## src/rtl/ora_seq_check.sv

```systemverilog
// Terminal NoC sink: parses packet headers, checks per-source sequence
// continuity and delivery address, with programmable ready back-pressure.
module ora_seq_check #(
  parameter int N             = 16,
  parameter int NUM_VC        = 2,
  parameter int N_ADDR_WIDTH  = $clog2(N),
  parameter int VC_ADDR_WIDTH = $clog2(NUM_VC),
  parameter int i0_WIDTH      = 32,
  parameter int i0_ID         = 0,
  parameter int i0_NODE       = 15,
  parameter int i0_VC         = 0,
  parameter int NUM_SRC       = 4,
  parameter int READY_PERIOD  = 0,
  parameter int DONE_COUNT    = 1000
) (
  input  logic                    clk,
  input  logic                    rst,
  input  logic [i0_WIDTH-1:0]     i0_data_in,
  input  logic                    i0_valid_in,
  output logic                    i0_ready_out,
  output logic [31:0]             rx_count,
  output logic [15:0]             seq_err_count,
  output logic [15:0]             misroute_count,
  output logic                    err_pulse,
  output logic [N_ADDR_WIDTH-1:0] last_src,
  output logic                    done
);

  localparam int NA  = N_ADDR_WIDTH;
  localparam int VA  = VC_ADDR_WIDTH;
  localparam int W   = i0_WIDTH;
  localparam int DW  = W - 3*NA - 2*VA - 8;
  localparam int IW  = (NUM_SRC > 1) ? $clog2(NUM_SRC) : 1;
  localparam int RCW = (READY_PERIOD > 1) ? $clog2(READY_PERIOD) : 1;

  localparam logic [NA-1:0]  L_NODE = NA'(i0_NODE);
  localparam logic [VA-1:0]  L_VC   = VA'(i0_VC);
  localparam logic [RCW-1:0] RC_TOP = RCW'(READY_PERIOD - 1);
  localparam logic [31:0]    L_DONE = 32'(DONE_COUNT);

  logic [RCW-1:0] r_rc;

  logic          r_cap_valid;
  logic [NA-1:0] r_cap_src;
  logic [NA-1:0] r_cap_dst;
  logic [VA-1:0] r_cap_vc;
  logic [7:0]    r_cap_id;
  logic [DW-1:0] r_cap_data;

  logic          r_tbl_vld [NUM_SRC];
  logic [DW-1:0] r_tbl_exp [NUM_SRC];

  logic          w_acc;
  logic [IW-1:0] w_idx;
  logic          w_seq_err;
  logic          w_mis;
  logic [31:0]   w_rx_nxt;
  logic          w_unused;

  assign w_acc    = i0_valid_in & i0_ready_out;
  assign w_idx    = IW'(r_cap_id);
  assign w_unused = ^i0_data_in[W-1 -: NA+VA];

  assign w_seq_err = r_cap_valid & r_tbl_vld[w_idx] &
                     (r_cap_data != r_tbl_exp[w_idx]);
  assign w_mis     = r_cap_valid &
                     ((r_cap_dst != L_NODE) | (r_cap_vc != L_VC));
  assign w_rx_nxt  = (rx_count == '1) ? rx_count : rx_count + 32'd1;

  // Ready drops for the single cycle following the counter's last value.
  always_ff @(posedge clk or negedge rst) begin
    if (!rst) begin
      r_rc         <= '0;
      i0_ready_out <= 1'b0;
    end else if (READY_PERIOD == 0) begin
      r_rc         <= '0;
      i0_ready_out <= 1'b1;
    end else begin
      r_rc         <= (r_rc == RC_TOP) ? '0 : r_rc + RCW'(1);
      i0_ready_out <= (r_rc != RC_TOP);
    end
  end

  always_ff @(posedge clk or negedge rst) begin
    if (!rst) begin
      r_cap_valid <= 1'b0;
      r_cap_src   <= '0;
      r_cap_dst   <= '0;
      r_cap_vc    <= '0;
      r_cap_id    <= '0;
      r_cap_data  <= '0;
    end else begin
      r_cap_valid <= w_acc;
      if (w_acc) begin
        r_cap_src  <= i0_data_in[W-NA-VA-1 -: NA];
        r_cap_dst  <= i0_data_in[W-2*NA-VA-1 -: NA];
        r_cap_vc   <= i0_data_in[W-3*NA-VA-1 -: VA];
        r_cap_id   <= i0_data_in[DW+7 -: 8];
        r_cap_data <= i0_data_in[DW-1:0];
      end
    end
  end

  // Table write lands at this edge, so a following compare sees it.
  always_ff @(posedge clk or negedge rst) begin
    if (!rst) begin
      for (int i = 0; i < NUM_SRC; i++) begin
        r_tbl_vld[i] <= 1'b0;
        r_tbl_exp[i] <= '0;
      end
      rx_count       <= '0;
      seq_err_count  <= '0;
      misroute_count <= '0;
      err_pulse      <= 1'b0;
      last_src       <= '0;
      done           <= 1'b0;
    end else begin
      err_pulse <= w_seq_err | w_mis;
      if (r_cap_valid) begin
        r_tbl_vld[w_idx] <= 1'b1;
        r_tbl_exp[w_idx] <= r_cap_data + DW'(1);
        rx_count         <= w_rx_nxt;
        last_src         <= r_cap_src;
        if (w_seq_err && seq_err_count != '1)
          seq_err_count <= seq_err_count + 16'd1;
        if (w_mis && misroute_count != '1)
          misroute_count <= misroute_count + 16'd1;
        if (w_rx_nxt >= L_DONE)
          done <= 1'b1;
      end
    end
  end

endmodule
```

## config.mk

```make
export PLATFORM = ihp-sg13g2
export DESIGN_NAME = ora_seq_check
export DESIGN_NICKNAME = d
export VERILOG_FILES = /design/src/rtl/ora_seq_check.sv
export SDC_FILE = /design/constraint.sdc
export NUM_CORES = 1
export LEC_CHECK = 0
export BUFFER_PORTS_ARGS = -buffer_cell sg13g2_buf_2
export CORE_ASPECT_RATIO = 0.6
export CORE_MARGIN = 24
export CORE_UTILIZATION = 47
export DETAILED_ROUTE_END_ITERATION = 8
export MAX_ROUTING_LAYER = Metal4
export PLACE_DENSITY_LB_ADDON = 0.1
export SYNTH_ARGS = -nofsm -noshare
export SYNTH_HDL_FRONTEND = slang
export SYNTH_SLANG_ARGS = --single-unit
```

## constraint.sdc

```tcl
create_clock -name clk -period 1.75 [get_ports clk]
set_input_delay 0.4375 -clock clk [delete_from_list [all_inputs] [get_ports clk]]
set_output_delay 0.4375 -clock clk [all_outputs]
set_load 0.005 [all_outputs]
```

==> run summary, run 1 <==
The combinational group share of total power came out at 0.102. Among cell families on the critical path, the largest total delay comes from simple AND/OR/NAND/NOR gates. The post-synthesis instance total is 587. In this run the remaining antenna-violating nets after routing total 0.

The total net switching power came out at 1.96 mW. In the routed layout, each cell is associated on average with a via count of 6.36. By area, the combinational part of the netlist is dominated by simple AND/OR/NAND/NOR gates. The peak per-stage delay on the critical path came out at 230 ps. The tightest hold margin is 262 ps. The flow ran to the end, but the final reports show violations. sg13g2_dfrbpq_1 is the most common cell in the netlist.

The final wirelength came out at 23200 µm. The total buffers and inverters traversed by the critical path is 3. For the pin with the worst max-slew slack, the measured transition is 349 ps. The area of the core is 23900 µm². The routed length on Metal4 is 303 µm. The overall routing resource usage came out at 0.102. Of all cell types, the one taking the most synthesized area is sg13g2_dfrbpq_1. Summed over all failing endpoints, the final setup total negative slack is 0 ps. The worst vdd rail ir drop is 8.94 mV. The final critical-path setup slack came out at 155 ps. The first-pass GRT wire length is 36800 µm. The sequential area share after synthesis is 0.571. Of the total power, the share spent switching nets is 0.189. The routed length on Metal3 is 11900 µm. By instance count, the cell type seen most on the critical path is sg13g2_buf_8. The routed wirelength normalized by instance count is 30.3 µm. The final count of negative-setup-slack endpoints came out at 0. The post-synthesis to final-layout area growth is 21.5%. CTS placed an instance of sg13g2_buf_8 at the clock tree root. Measured along the x axis, the die boundary spans 252 µm. TritonCTS built the clock tree. The clock sink count came out at 137. The initial standard-cell utilization of the core is 0.492. The fraction of layout cells with a size suffix above 1 came out at 0.219. The post-synth design cell area is 11800 µm². The final number of max-transition violations came out at 0. The cell type of the slowest stage on the worst timing path is sg13g2_mux4_1. The number of global-route vias before repair is 5313. The number of H-tree levels is 5. Buffers placed on the I/O ports in this run total 94. The number of hold violations in the final report is 0.

The compound-cell area share of the yosys netlist came out at 0.0658. The area share of the largest cell type after synthesis is 0.571. The first-iteration detailed-routing DRC count is 221. The detailed-routing wirelength on Metal2 came out at 11000 µm.

In the routed design, unresolved DRC markers number 0. The post-CTS setup repair buffer count is 0. The internal portion of total power is 8.37 mW.

The most used flip-flop cell after synthesis is sg13g2_dfrbpq_1. The mux share of post-synthesis cell area is 0.0851. The number of fill cells in the layout is 1196. The weighted congestion at the end of routability-driven global placement came out at 0.641. The net count after synthesis is 622. A synthesized cell averages 20.0 µm². The global-route congestion overflow total came out at 0.

The critical path launch point type is a flop. Setup repair after global routing left no endpoint under its margin. The final reports fail on max-fanout violations. The number of register bits inferred by synthesis came out at 137. Entering global routing, the biggest net connects 17 pins. The number of top-level pins is 106. Clock-pin slew was measured on the worst setup and hold paths at 20 ps. The number of vias in the routed layout is 4875.

By count the netlist is led by sg13g2_dfrbpq_1, sg13g2_nand2_1, sg13g2_o21ai_1. The design received a total of 0 well taps at floorplan. The path class of the tightest hold or removal check is primary input to flop. In this run the power density over the cells is 723 nW/µm². The design draws 10.3 mW. The source-to-sink clock delay at the later pin of the worst-skew pair is 370 ps. The startpoint-to-endpoint class of the critical path is flop to flop.

The floorplan row count came out at 31. The height of the die came out at 170 µm. Yosys attributes the largest share of cell area to sg13g2_dfrbpq_1, sg13g2_mux2_1, sg13g2_nand2_1, sg13g2_mux4_1, sg13g2_o21ai_1.

The area of the die came out at 43000 µm². The worst-case clock buffer depth came out at 3. Synthesis instantiated 36 different standard cells from the library. For this run, the top clock speed supported by timing is 627 MHz. In this run the worst path has a maximum fanout of 8. The number of max-fanout violations in the final report is 1. The leakage power came out at 712 nW. The relative contribution of sequential cells to total power came out at 0.526.

The number of nets in the final layout is 794. The max capacitance violation total came out at 0. Of the total power, the clock network draws 0.373. In the finished design, the share of the clock period the worst path needs comes to 0.911.

0 antenna diodes ended up in the layout. The critical path goes through buf_8 > mux4_1 > xnor2_1 > nand4_1 > nor4_2 > buf_8 > buf_4 > nor4_1 > xor2_1. The number of warnings reported in the yosys synthesis log came out at 1. The required time reported for the critical path endpoint came out at 1990 ps. Across the routed clock network, the largest skew measured is 7.57 ps. Data arrives at the worst endpoint at 1840 ps. The initial antenna violation count is 0. The minimum clock period is 1600 ps.

The CTS buffer count is 49. The first detailed-routing pass ran for 4 iterations. The worst max-slew margin expressed relative to the limit is 0.861. The post-synthesis simple-gate area fraction came out at 0.173. The placed wire-length estimate is 17900 µm. The critical path endpoint category is a flop. The post-placement setup slack came out at 68.7 ps. The area share of xor/xnor cells in the synthesized design came out at 0.0580.
-- cell type report --
cell class,instances,area (µm²),share of cell area
clock buffers,49,1500,0.105
multi-input cells,390,4500,0.315
clock inverters,9,49.0,0.00343
inverters,21,114,0.00801
tie cells,1,7.26,0.000508
repair buffers,159,1400,0.0978
flip-flops and latches,137,6710,0.470
-- cells by family after synthesis --
| logic type | Yosys count |
|---|---|
| XOR/XNOR | 47 |
| AO/OA/AOI/OAI | 83 |
| multiplexers | 43 |
| flip-flops | 137 |
| buffers and inverters | 59 |
| AND/OR/NAND/NOR | 217 |
| other | 1 |
-- cells in the final DEF, fill, tap and decap left out, types with 3 or more instances in the layout --
| cell | instances |
|---|---|
| sg13g2_nand2_1 | 59 |
| sg13g2_mux4_1 | 11 |
| sg13g2_buf_8 | 36 |
| sg13g2_or2_1 | 3 |
| sg13g2_o21ai_1 | 45 |
| sg13g2_nor2_1 | 34 |
| sg13g2_nor3_2 | 8 |
| sg13g2_nor3_1 | 10 |
| sg13g2_and3_1 | 5 |
| sg13g2_mux2_1 | 32 |
| sg13g2_inv_1 | 30 |
| sg13g2_nor4_1 | 17 |
| sg13g2_buf_2 | 99 |
| sg13g2_nand2b_1 | 8 |
| sg13g2_a21oi_1 | 33 |
| sg13g2_or3_1 | 3 |
| sg13g2_nor2b_1 | 6 |
| sg13g2_buf_16 | 16 |
| sg13g2_nand3_1 | 22 |
| sg13g2_nand4_1 | 20 |
| sg13g2_and4_1 | 6 |
| sg13g2_buf_1 | 55 |
| sg13g2_and2_1 | 8 |
| sg13g2_xnor2_1 | 28 |
| sg13g2_xor2_1 | 19 |
| sg13g2_nor4_2 | 3 |
| sg13g2_dfrbpq_1 | 137 |
-- power groups by stage --
| stage | Clock (mW) | Sequential [mW] | Combinational [mW] |
|---|---|---|---|
| finish | 3.85 | 5.43 | 1.05 |
| floorplan | 0 | 5.35 | 0.708 |
| detailed placement | 0 | 5.46 | 1.05 |
| global placement | 0 | 5.44 | 1.02 |
| CTS | 3.88 | 5.43 | 1.06 |
| global route | 4.05 | 5.49 | 1.18 |
-- worst paths after layout --
path,startpoint,end,slack (ps),cells past startpoint
worst max-delay path,r_cap_id[1]$_DFFE_PN0P_,seq_err_count[8]$_DFFE_PN0P_,150,9
worst min-delay path,i0_data_in[3],r_cap_data[3]$_DFFE_PN0P_,260,2
worst max register to register,r_cap_id[1]$_DFFE_PN0P_,seq_err_count[8]$_DFFE_PN0P_,150,9
worst min register to register,r_tbl_exp[27]$_DFFE_PN0P_,r_tbl_exp[27]$_DFFE_PN0P_,280,2
max in group asynchronous,rst,r_tbl_exp[34]$_DFFE_PN0P_,890,3
min in group asynchronous,rst,misroute_count[6]$_DFFE_PN0P_,470,2
-- registers in the layout, indices dropped and copies added (netlist names) --
| name | cells |
|---|---|
| done | 1 |
| err_pulse | 1 |
| i0_ready_out | 1 |
| last_src | 4 |
| misroute_count | 16 |
| r_cap_data | 10 |
| r_cap_dst | 4 |
| r_cap_id | 2 |
| r_cap_src | 4 |
| r_cap_valid | 1 |
| r_cap_vc | 1 |
| r_tbl_exp | 40 |
| r_tbl_vld | 4 |
| rx_count | 32 |
| seq_err_count | 16 |
-- metrics by stage --
step | cell area [µm²] | utilization | cells
floorplan | 11800 | - | 587
global placement | 12700 | 0.531 | 708
detailed placement | 12700 | 0.531 | 708
CTS | 14200 | 0.596 | 766
global route | 14300 | 0.597 | 766
finish | 14300 | 0.597 | 766
-- per-layer routing --
metal,up-vias,track usage,share of wire
Metal5,-,-,0
Metal4,0,0,0.013
Metal3,59,0.133,0.51
Metal2,2286,0.163,0.47
Metal1,2530,-,-
-- repair_timing --
action	CTS	global route
endpoints found under the setup margin	0	11
resized for setup	0	5
hold buffers	0	0
No activity file was read; power rests on OpenSTA's default activity.
==> run 2, diff against run 1 <==
CORE_MARGIN = 22   (was 24)
clock period = 1.3 ns   (was 1.75 ns; I/O delays follow)
==> run summary, run 2 (same netlist as run 1, synthesis figures left out) <==
Setup repair after global routing could not meet its margin everywhere. The maximum fanout count along the critical path is 8 (unchanged). The placed wire-length estimate is 18700 µm (+4.4%). The post-placement setup slack is -225 ps (-294 ps). The DRC violation count after routing came out at 0 (unchanged).

The final total power came out at 14.1 mW (+37%). The largest registers in the layout are r_tbl_exp x40, rx_count x32. The cell count after placement came to 794 (+12%). The routed length on Metal3 came out at 12400 µm (+4.1%). The setup skew after layout is 5.22 ps (-2.36 ps). The clock transition at the registers of the reported paths came out at 30 ps (about the same). The combinational group share of total power came to 0.121 (+0.019). The required time reported for the critical path endpoint is 1550 ps (-440 ps).

The global-route congestion overflow total came out at 0 (unchanged). The number of H-tree levels is 5 (unchanged). The CTS buffer count came out at 49 (unchanged). The min-delay analysis places its worst path in the category primary input to flop. The number of nets in the final layout is 910 (+15%). The cts-stage hold buffer count came out at 0 (unchanged). The first-pass GRT wire length is 37900 µm (+3.2%). The library cell used most frequently in the layout, excluding fill and tap cells, is sg13g2_dfrbpq_1. The internal portion of total power is 11.4 mW (+36%). Relative to the synthesized area, the layout overhead comes to 32.6%. The number of flip-flops in the largest register is 40 (unchanged). The detailed-routing wirelength on Metal2 is 11900 µm (+8.9%).

TritonCTS built the clock tree. The maximum clock rate is 675 MHz (+7.7%). The routed length on Metal4 came out at 204 µm (-33%). The floorplan row count came to 32 (+3.2%).

The initial antenna violation count is 0 (unchanged). The switching power share of the total is 0.191 (+0.00193). The power density over the cells is 905 nW/µm² (+25%). The number of max-fanout violations in the final report is 1 (unchanged). Ranked by flip-flop count, first place goes to r_tbl_exp.

The number of antenna-violating nets in the routed design was 0 (unchanged). The number of top-level pins came out at 106 (unchanged). The fraction of layout cells with a size suffix above 1 was 0.277 (+0.0581). The area of the die is 41300 µm² (-3.9%). In this run the clock root is driven by a sg13g2_buf_8. The fraction of power consumed by the clock network came out at 0.367 (-0.006). The width of the die came out at 248 µm (-1.6%). The ratio of final minimum period to clock period came out at 1.14 (+0.228).

The worst setup path is launched from a flop. The number of vias in the routed layout came out at 5212 (+6.9%). The overall routing resource usage is 0.109 (+0.00703). The source-to-sink clock delay at the later pin of the worst-skew pair came out at 370 ps (about the same).

The first-iteration detailed-routing DRC count came out at 248 (+12%). The flow ran to the end, but the final reports show violations. The detailed-route vias per instance came out at 5.90 (-7.3%).

The number of optimization iterations in the first detailed-route pass came out at 4 (unchanged). The worst vdd rail ir drop is 27.7 mV (+210%). The maximum number of pins on one net before global-route repair is 17 (unchanged). The final number of max-transition violations is 0 (unchanged).

The checks that failed: max-fanout violations, negative setup slack. The transition time at the pin with the least slew margin came to 310 ps (-39.4 ps). The relative contribution of sequential cells to total power is 0.511 (-0.015). The leakage power came out at 697 nW (-2.0%). The post-detailed-placement cell area was 13500 µm² (+6.2%). The total net switching power is 2.70 mW (+38%).

The tightest hold margin is 150 ps (-112 ps). The area of the core came to 24700 µm² (+3.2%). The number of global-route vias before repair came out at 5636 (+6.1%).

The max capacitance violation total came out at 0 (unchanged). The height of the die came to 166 µm (-2.3%). The top cell types in the final layout, fill and taps aside, are sg13g2_dfrbpq_1, sg13g2_buf_1, sg13g2_buf_2. The post-route non-filler standard cell count is 883 (+15%). STA classifies the critical path endpoint as a flop.

The count of buffers inserted at the top-level ports came to 94 (unchanged). The clock sink count came out at 137 (unchanged). The number of tap instances was 0 (unchanged). The number of hold violations in the final report came to 0 (unchanged). The minimum clock period came out at 1480 ps (-114 ps). The weighted congestion at the end of routability-driven global placement is 0.640 (-0.11%). The critical path is of the flop to flop type.

The arrival time of the worst setup path is 1730 ps (-110 ps). The final design area excluding fillers came out at 15600 µm² (+9.2%). The worst max-slew margin expressed relative to the limit is 0.877 (+0.0157). The final count of negative-setup-slack endpoints is 21 (+21).

The routed wirelength normalized by instance count came out at 27.8 µm (-8.2%). The initial standard-cell utilization of the core came out at 0.476 (-0.0154). The final wirelength is 24600 µm (+5.9%). The worst-case clock buffer depth is 3 (unchanged). The final critical-path setup slack came out at -181 ps (-336 ps). The count of antenna diodes in the layout is 0 (unchanged).
run 2: cell count changes in the layout (fill, tap and decap cells not counted), moves of 7 or more:
cell,previous run,this run
sg13g2_buf_1,55,130
sg13g2_buf_2,99,126
sg13g2_a21oi_1,33,22
sg13g2_a21oi_2,2,13
sg13g2_buf_8,36,46
sg13g2_nor4_1,17,10
sg13g2_nor4_2,3,10
run 2: worst paths after layout:
check	from	endpoint	slack, ps	cells after the start
setup reg to reg	r_cap_id[1]$_DFFE_PN0P_	seq_err_count[13]$_DFFE_PN0P_	-180	8
hold reg to reg	r_tbl_exp[29]$_DFFE_PN0P_	r_tbl_exp[29]$_DFFE_PN0P_	280	2
min in group asynchronous	rst	rx_count[3]$_DFFE_PN0P_	290	2
setup / recovery	r_cap_id[1]$_DFFE_PN0P_	seq_err_count[13]$_DFFE_PN0P_	-180	8
max in group asynchronous	rst	misroute_count[10]$_DFFE_PN0P_	630	3
hold / removal	i0_data_in[26]	r_cap_src[3]$_DFFE_PN0P_	150	2
run 2: worst max-delay path: stages (launching register included):
cell	delay [ps]
sg13g2_dfrbpq_2	210
sg13g2_buf_16	100
sg13g2_mux4_1	230
sg13g2_xnor2_1	90
sg13g2_nand4_1	150
sg13g2_nor4_2	200
sg13g2_buf_8	130
sg13g2_nand3b_1	90
sg13g2_mux2_1	160
run 2: what timing repair did:
| action | CTS | global route |
|---|---|---|
| gates resized for setup | 4 | 52 |
| setup buffers | 11 | 19 |
| pin swaps | 5 | 27 |
| endpoints found under the setup margin | 31 | 71 |
run 2: stage by stage:
stage,util,setup TNS [ps]
6_report,0.632,-2660
3_5_place_dp,0.546,-3660
2_1_floorplan,-,-1620
5_1_grt,0.632,-4780
4_1_cts,0.615,-2640
3_3_place_gp,0.546,-3180
run 2: power groups by stage:
stage	logic, mW	registers [mW]	clock network (mW)
3_3_place_gp	1.61	7.22	0
5_1_grt	1.90	7.28	5.42
2_1_floorplan	0.953	7.20	0
4_1_cts	1.70	7.20	5.21
6_report	1.71	7.21	5.18
3_5_place_dp	1.67	7.24	0
run 2: routing by layer:
metal | GRT usage | vias to the layer above | part of all wire
Metal2 | 0.173 | 2407 | 0.49
Metal1 | - | 2747 | -
Metal4 | 0 | 0 | 0.0083
Metal3 | 0.144 | 58 | 0.51
Metal5 | - | - | 0
run 2: final cells by class:
cell class,instances,area [µm²]
inverter,21,116
timing repair buffer,275,2520
clock inverter,9,49.0
clock buffer,50,1510
tie,1,7.26
multi-input combinational,390,4670
sequential,137,6720
fill,1179,9080
==> run 3, diff against run 2 <==
RECOVER_POWER = 25   (was default)
SLEW_MARGIN = 20   (was default)
==> run summary, run 3 (same netlist as run 1, synthesis figures left out) <==
The flow ran to the end, but the final reports show violations. The checks that failed: max-fanout violations, negative setup slack. The initial standard-cell utilization of the core came out at 0.476 (unchanged). The fraction of layout cells with a size suffix above 1 came out at 0.270 (-0.00793).

The detailed-routing wirelength on Metal2 came out at 11900 µm (-0.48%). The height of the die came out at 166 µm (unchanged). The setup skew after layout came to 5.23 ps (+0.00874 ps).

The tree is rooted in a sg13g2_buf_8. The overall routing resource usage is 0.109 (unchanged). The source-to-sink clock delay at the later pin of the worst-skew pair came out at 360 ps (about the same). The floorplan row count was 32 (unchanged). The tightest hold margin was 151 ps (+0.851 ps). The weighted congestion at the end of routability-driven global placement came out at 0.640 (unchanged). The routed length on Metal4 was 248 µm (+22%).

The Metal2 usage came to 0.173 (unchanged). The number of tap instances is 0 (unchanged). The required time reported for the critical path endpoint is 1540 ps (about the same). The number of flip-flops in the largest register came to 40 (unchanged).

The post-detailed-placement cell area came out at 13500 µm² (unchanged). The number of fill cells in the layout came out at 1185 (+0.51%). The largest register by flop count is r_tbl_exp. Metal2 is the most crowded layer. The ratio of final minimum period to clock period came out at 1.14 (+0.00230). The transition time at the pin with the least slew margin came out at 309 ps (-0.195 ps). The maximum number of pins on one net before global-route repair is 17 (unchanged). The clock transition at the registers of the reported paths came out at 30 ps (about the same).

The routed wirelength normalized by instance count is 27.8 µm (about the same). The maximum clock rate was 674 MHz (-0.20%). The number of top-level pins is 106 (unchanged). The first-pass GRT wire length came out at 37900 µm (unchanged). The placed wire-length estimate came to 18700 µm (unchanged). The final count of negative-setup-slack endpoints came out at 21 (unchanged). The number of antenna-violating nets in the routed design came out at 0 (unchanged). The arrival time of the worst setup path came out at 1730 ps (about the same). The DRC violation count after routing came out at 0 (unchanged). The critical path is of the flop to flop type.

The first-iteration detailed-routing DRC count is 231 (-6.9%). In the final layout, the registers with the most flip-flops are r_tbl_exp x40, rx_count x32. The global-route congestion overflow total is 0 (unchanged). The worst-case clock buffer depth came to 3 (unchanged). The post-route non-filler standard cell count came out at 883 (unchanged).

The routed length on Metal3 is 12400 µm (about the same). The number of nets in the final layout came out at 910 (unchanged). The final wirelength is 24500 µm (about the same). The path class of the tightest hold or removal check is primary input to flop. The number of hold violations in the final report is 0 (unchanged). The final critical-path setup slack is -184 ps (-2.99 ps). The number of optimization iterations in the first detailed-route pass came out at 4 (unchanged). The Metal4 capacity usage during global routing was 0 (unchanged). The final number of max-transition violations came out at 0 (unchanged). The worst setup path is launched from a flop. The flop-to-flop setup slack came to -180 ps (about the same). The max capacitance violation total is 0 (unchanged). The TritonCTS clock tree is built. The count of buffers inserted at the top-level ports came out at 94 (unchanged). The cts-stage hold buffer count was 0 (unchanged).

The area of the die is 41300 µm² (unchanged). The worst max-slew margin expressed relative to the limit came out at 0.877 (about the same). The global-route track usage on Metal3 is 0.144 (unchanged).

The initial antenna violation count came out at 0 (unchanged). The post-synthesis to final-layout area growth is 32.2%. The final design area excluding fillers is 15500 µm² (-0.30%).

The area of the core came out at 24700 µm² (unchanged). The number of max-fanout violations in the final report is 1 (unchanged). The cell count after placement was 794 (unchanged). The number of H-tree levels came out at 5 (unchanged). The worst vdd rail ir drop is 27.7 mV (about the same). The clock sink count was 137 (unchanged). The number of global-route vias before repair is 5636 (unchanged). The maximum fanout count along the critical path is 8 (unchanged). The leakage power was 698 nW (about the same).

Setup repair after global routing could not meet its margin everywhere. The detailed-route vias per instance came out at 5.92 (+0.35%). The power density over the cells is 906 nW/µm² (+0.20%).

The count of antenna diodes in the layout is 0 (unchanged). The width of the die is 248 µm (unchanged). The critical path endpoint category is a flop.

The library cells used most frequently in the layout, excluding fill and tap cells, are sg13g2_buf_1, sg13g2_dfrbpq_1, sg13g2_buf_2. Leaving out fill and tap cells, the most frequent cell in the layout is sg13g2_buf_1. The minimum clock period came out at 1480 ps (+2.99 ps). The number of vias in the routed layout is 5230 (+0.35%). The CTS buffer count came to 49 (unchanged).
## run 3: cell types whose count changed in the layout (fill, tap and decap cells not counted)
cell          delta
sg13g2_buf_1     +7
sg13g2_buf_2     -4
sg13g2_buf_8     -2
sg13g2_buf_4     -1
## run 3: final timing paths
check | startpoint | endpoint | depth (start not counted)
max in group asynchronous | rst | rx_count[13]$_DFFE_PN0P_ | 4
worst max register to register | r_cap_id[1]$_DFFE_PN0P_ | seq_err_count[13]$_DFFE_PN0P_ | 8
worst min-delay path | i0_data_in[26] | r_cap_src[3]$_DFFE_PN0P_ | 2
worst min register to register | r_tbl_exp[29]$_DFFE_PN0P_ | r_tbl_exp[29]$_DFFE_PN0P_ | 2
worst max-delay path | r_cap_id[1]$_DFFE_PN0P_ | seq_err_count[13]$_DFFE_PN0P_ | 8
min in group asynchronous | rst | rx_count[29]$_DFFE_PN0P_ | 2
## run 3: worst max-delay path, stage by stage (launching register included)
cell and delay [ps]:
sg13g2_dfrbpq_2 210, sg13g2_buf_16 100, sg13g2_mux4_1 230, sg13g2_xnor2_1 90, sg13g2_nand4_1 150, sg13g2_nor4_2 200, sg13g2_buf_8 130, sg13g2_nand3b_1 90
sg13g2_mux2_1 160
## run 3: power by group
| part | switching [mW] | internal, mW | total (mW) |
|---|---|---|---|
| Clock | 1.51 | 3.67 | 5.18 |
| Combinational | 0.835 | 0.870 | 1.71 |
| Sequential | 0.351 | 6.86 | 7.21 |
## run 3: layer usage
layer   vias to the layer above  part of all wire
Metal2                     2415              0.48
Metal5                        -                 0
Metal3                       67              0.51
Metal1                     2748                 -
Metal4                        0             0.010
## run 3: final cells by class
class / instances / area (µm²) / share of cell area
Tie cell: 1 / 7.26 / 0.000467
Inverter: 21 / 116 / 0.00747
Multi-Input combinational cell: 390 / 4670 / 0.300
Clock buffer: 50 / 1510 / 0.0972
Clock inverter: 9 / 49.0 / 0.00315
Timing Repair Buffer: 275 / 2470 / 0.159
Sequential cell: 137 / 6720 / 0.432
## run 3: through the flow
step	utilization	total power [mW]	setup WS [ps]	TNS (ps)
final	0.630	14.1	-184	-2710
after global routing	0.630	14.6	-258	-4780
after detailed placement	0.546	8.91	-225	-3660
after floorplan	-	8.15	-145	-1620
after global placement	0.546	8.84	-203	-3180
after CTS	0.615	14.1	-195	-2640
## run 3: what timing repair did
item	CTS	global route
setup buffers	11	19
pin swaps	5	27
gates resized for setup	4	52
hold endpoints to repair	0	0
setup endpoints to repair	31	71
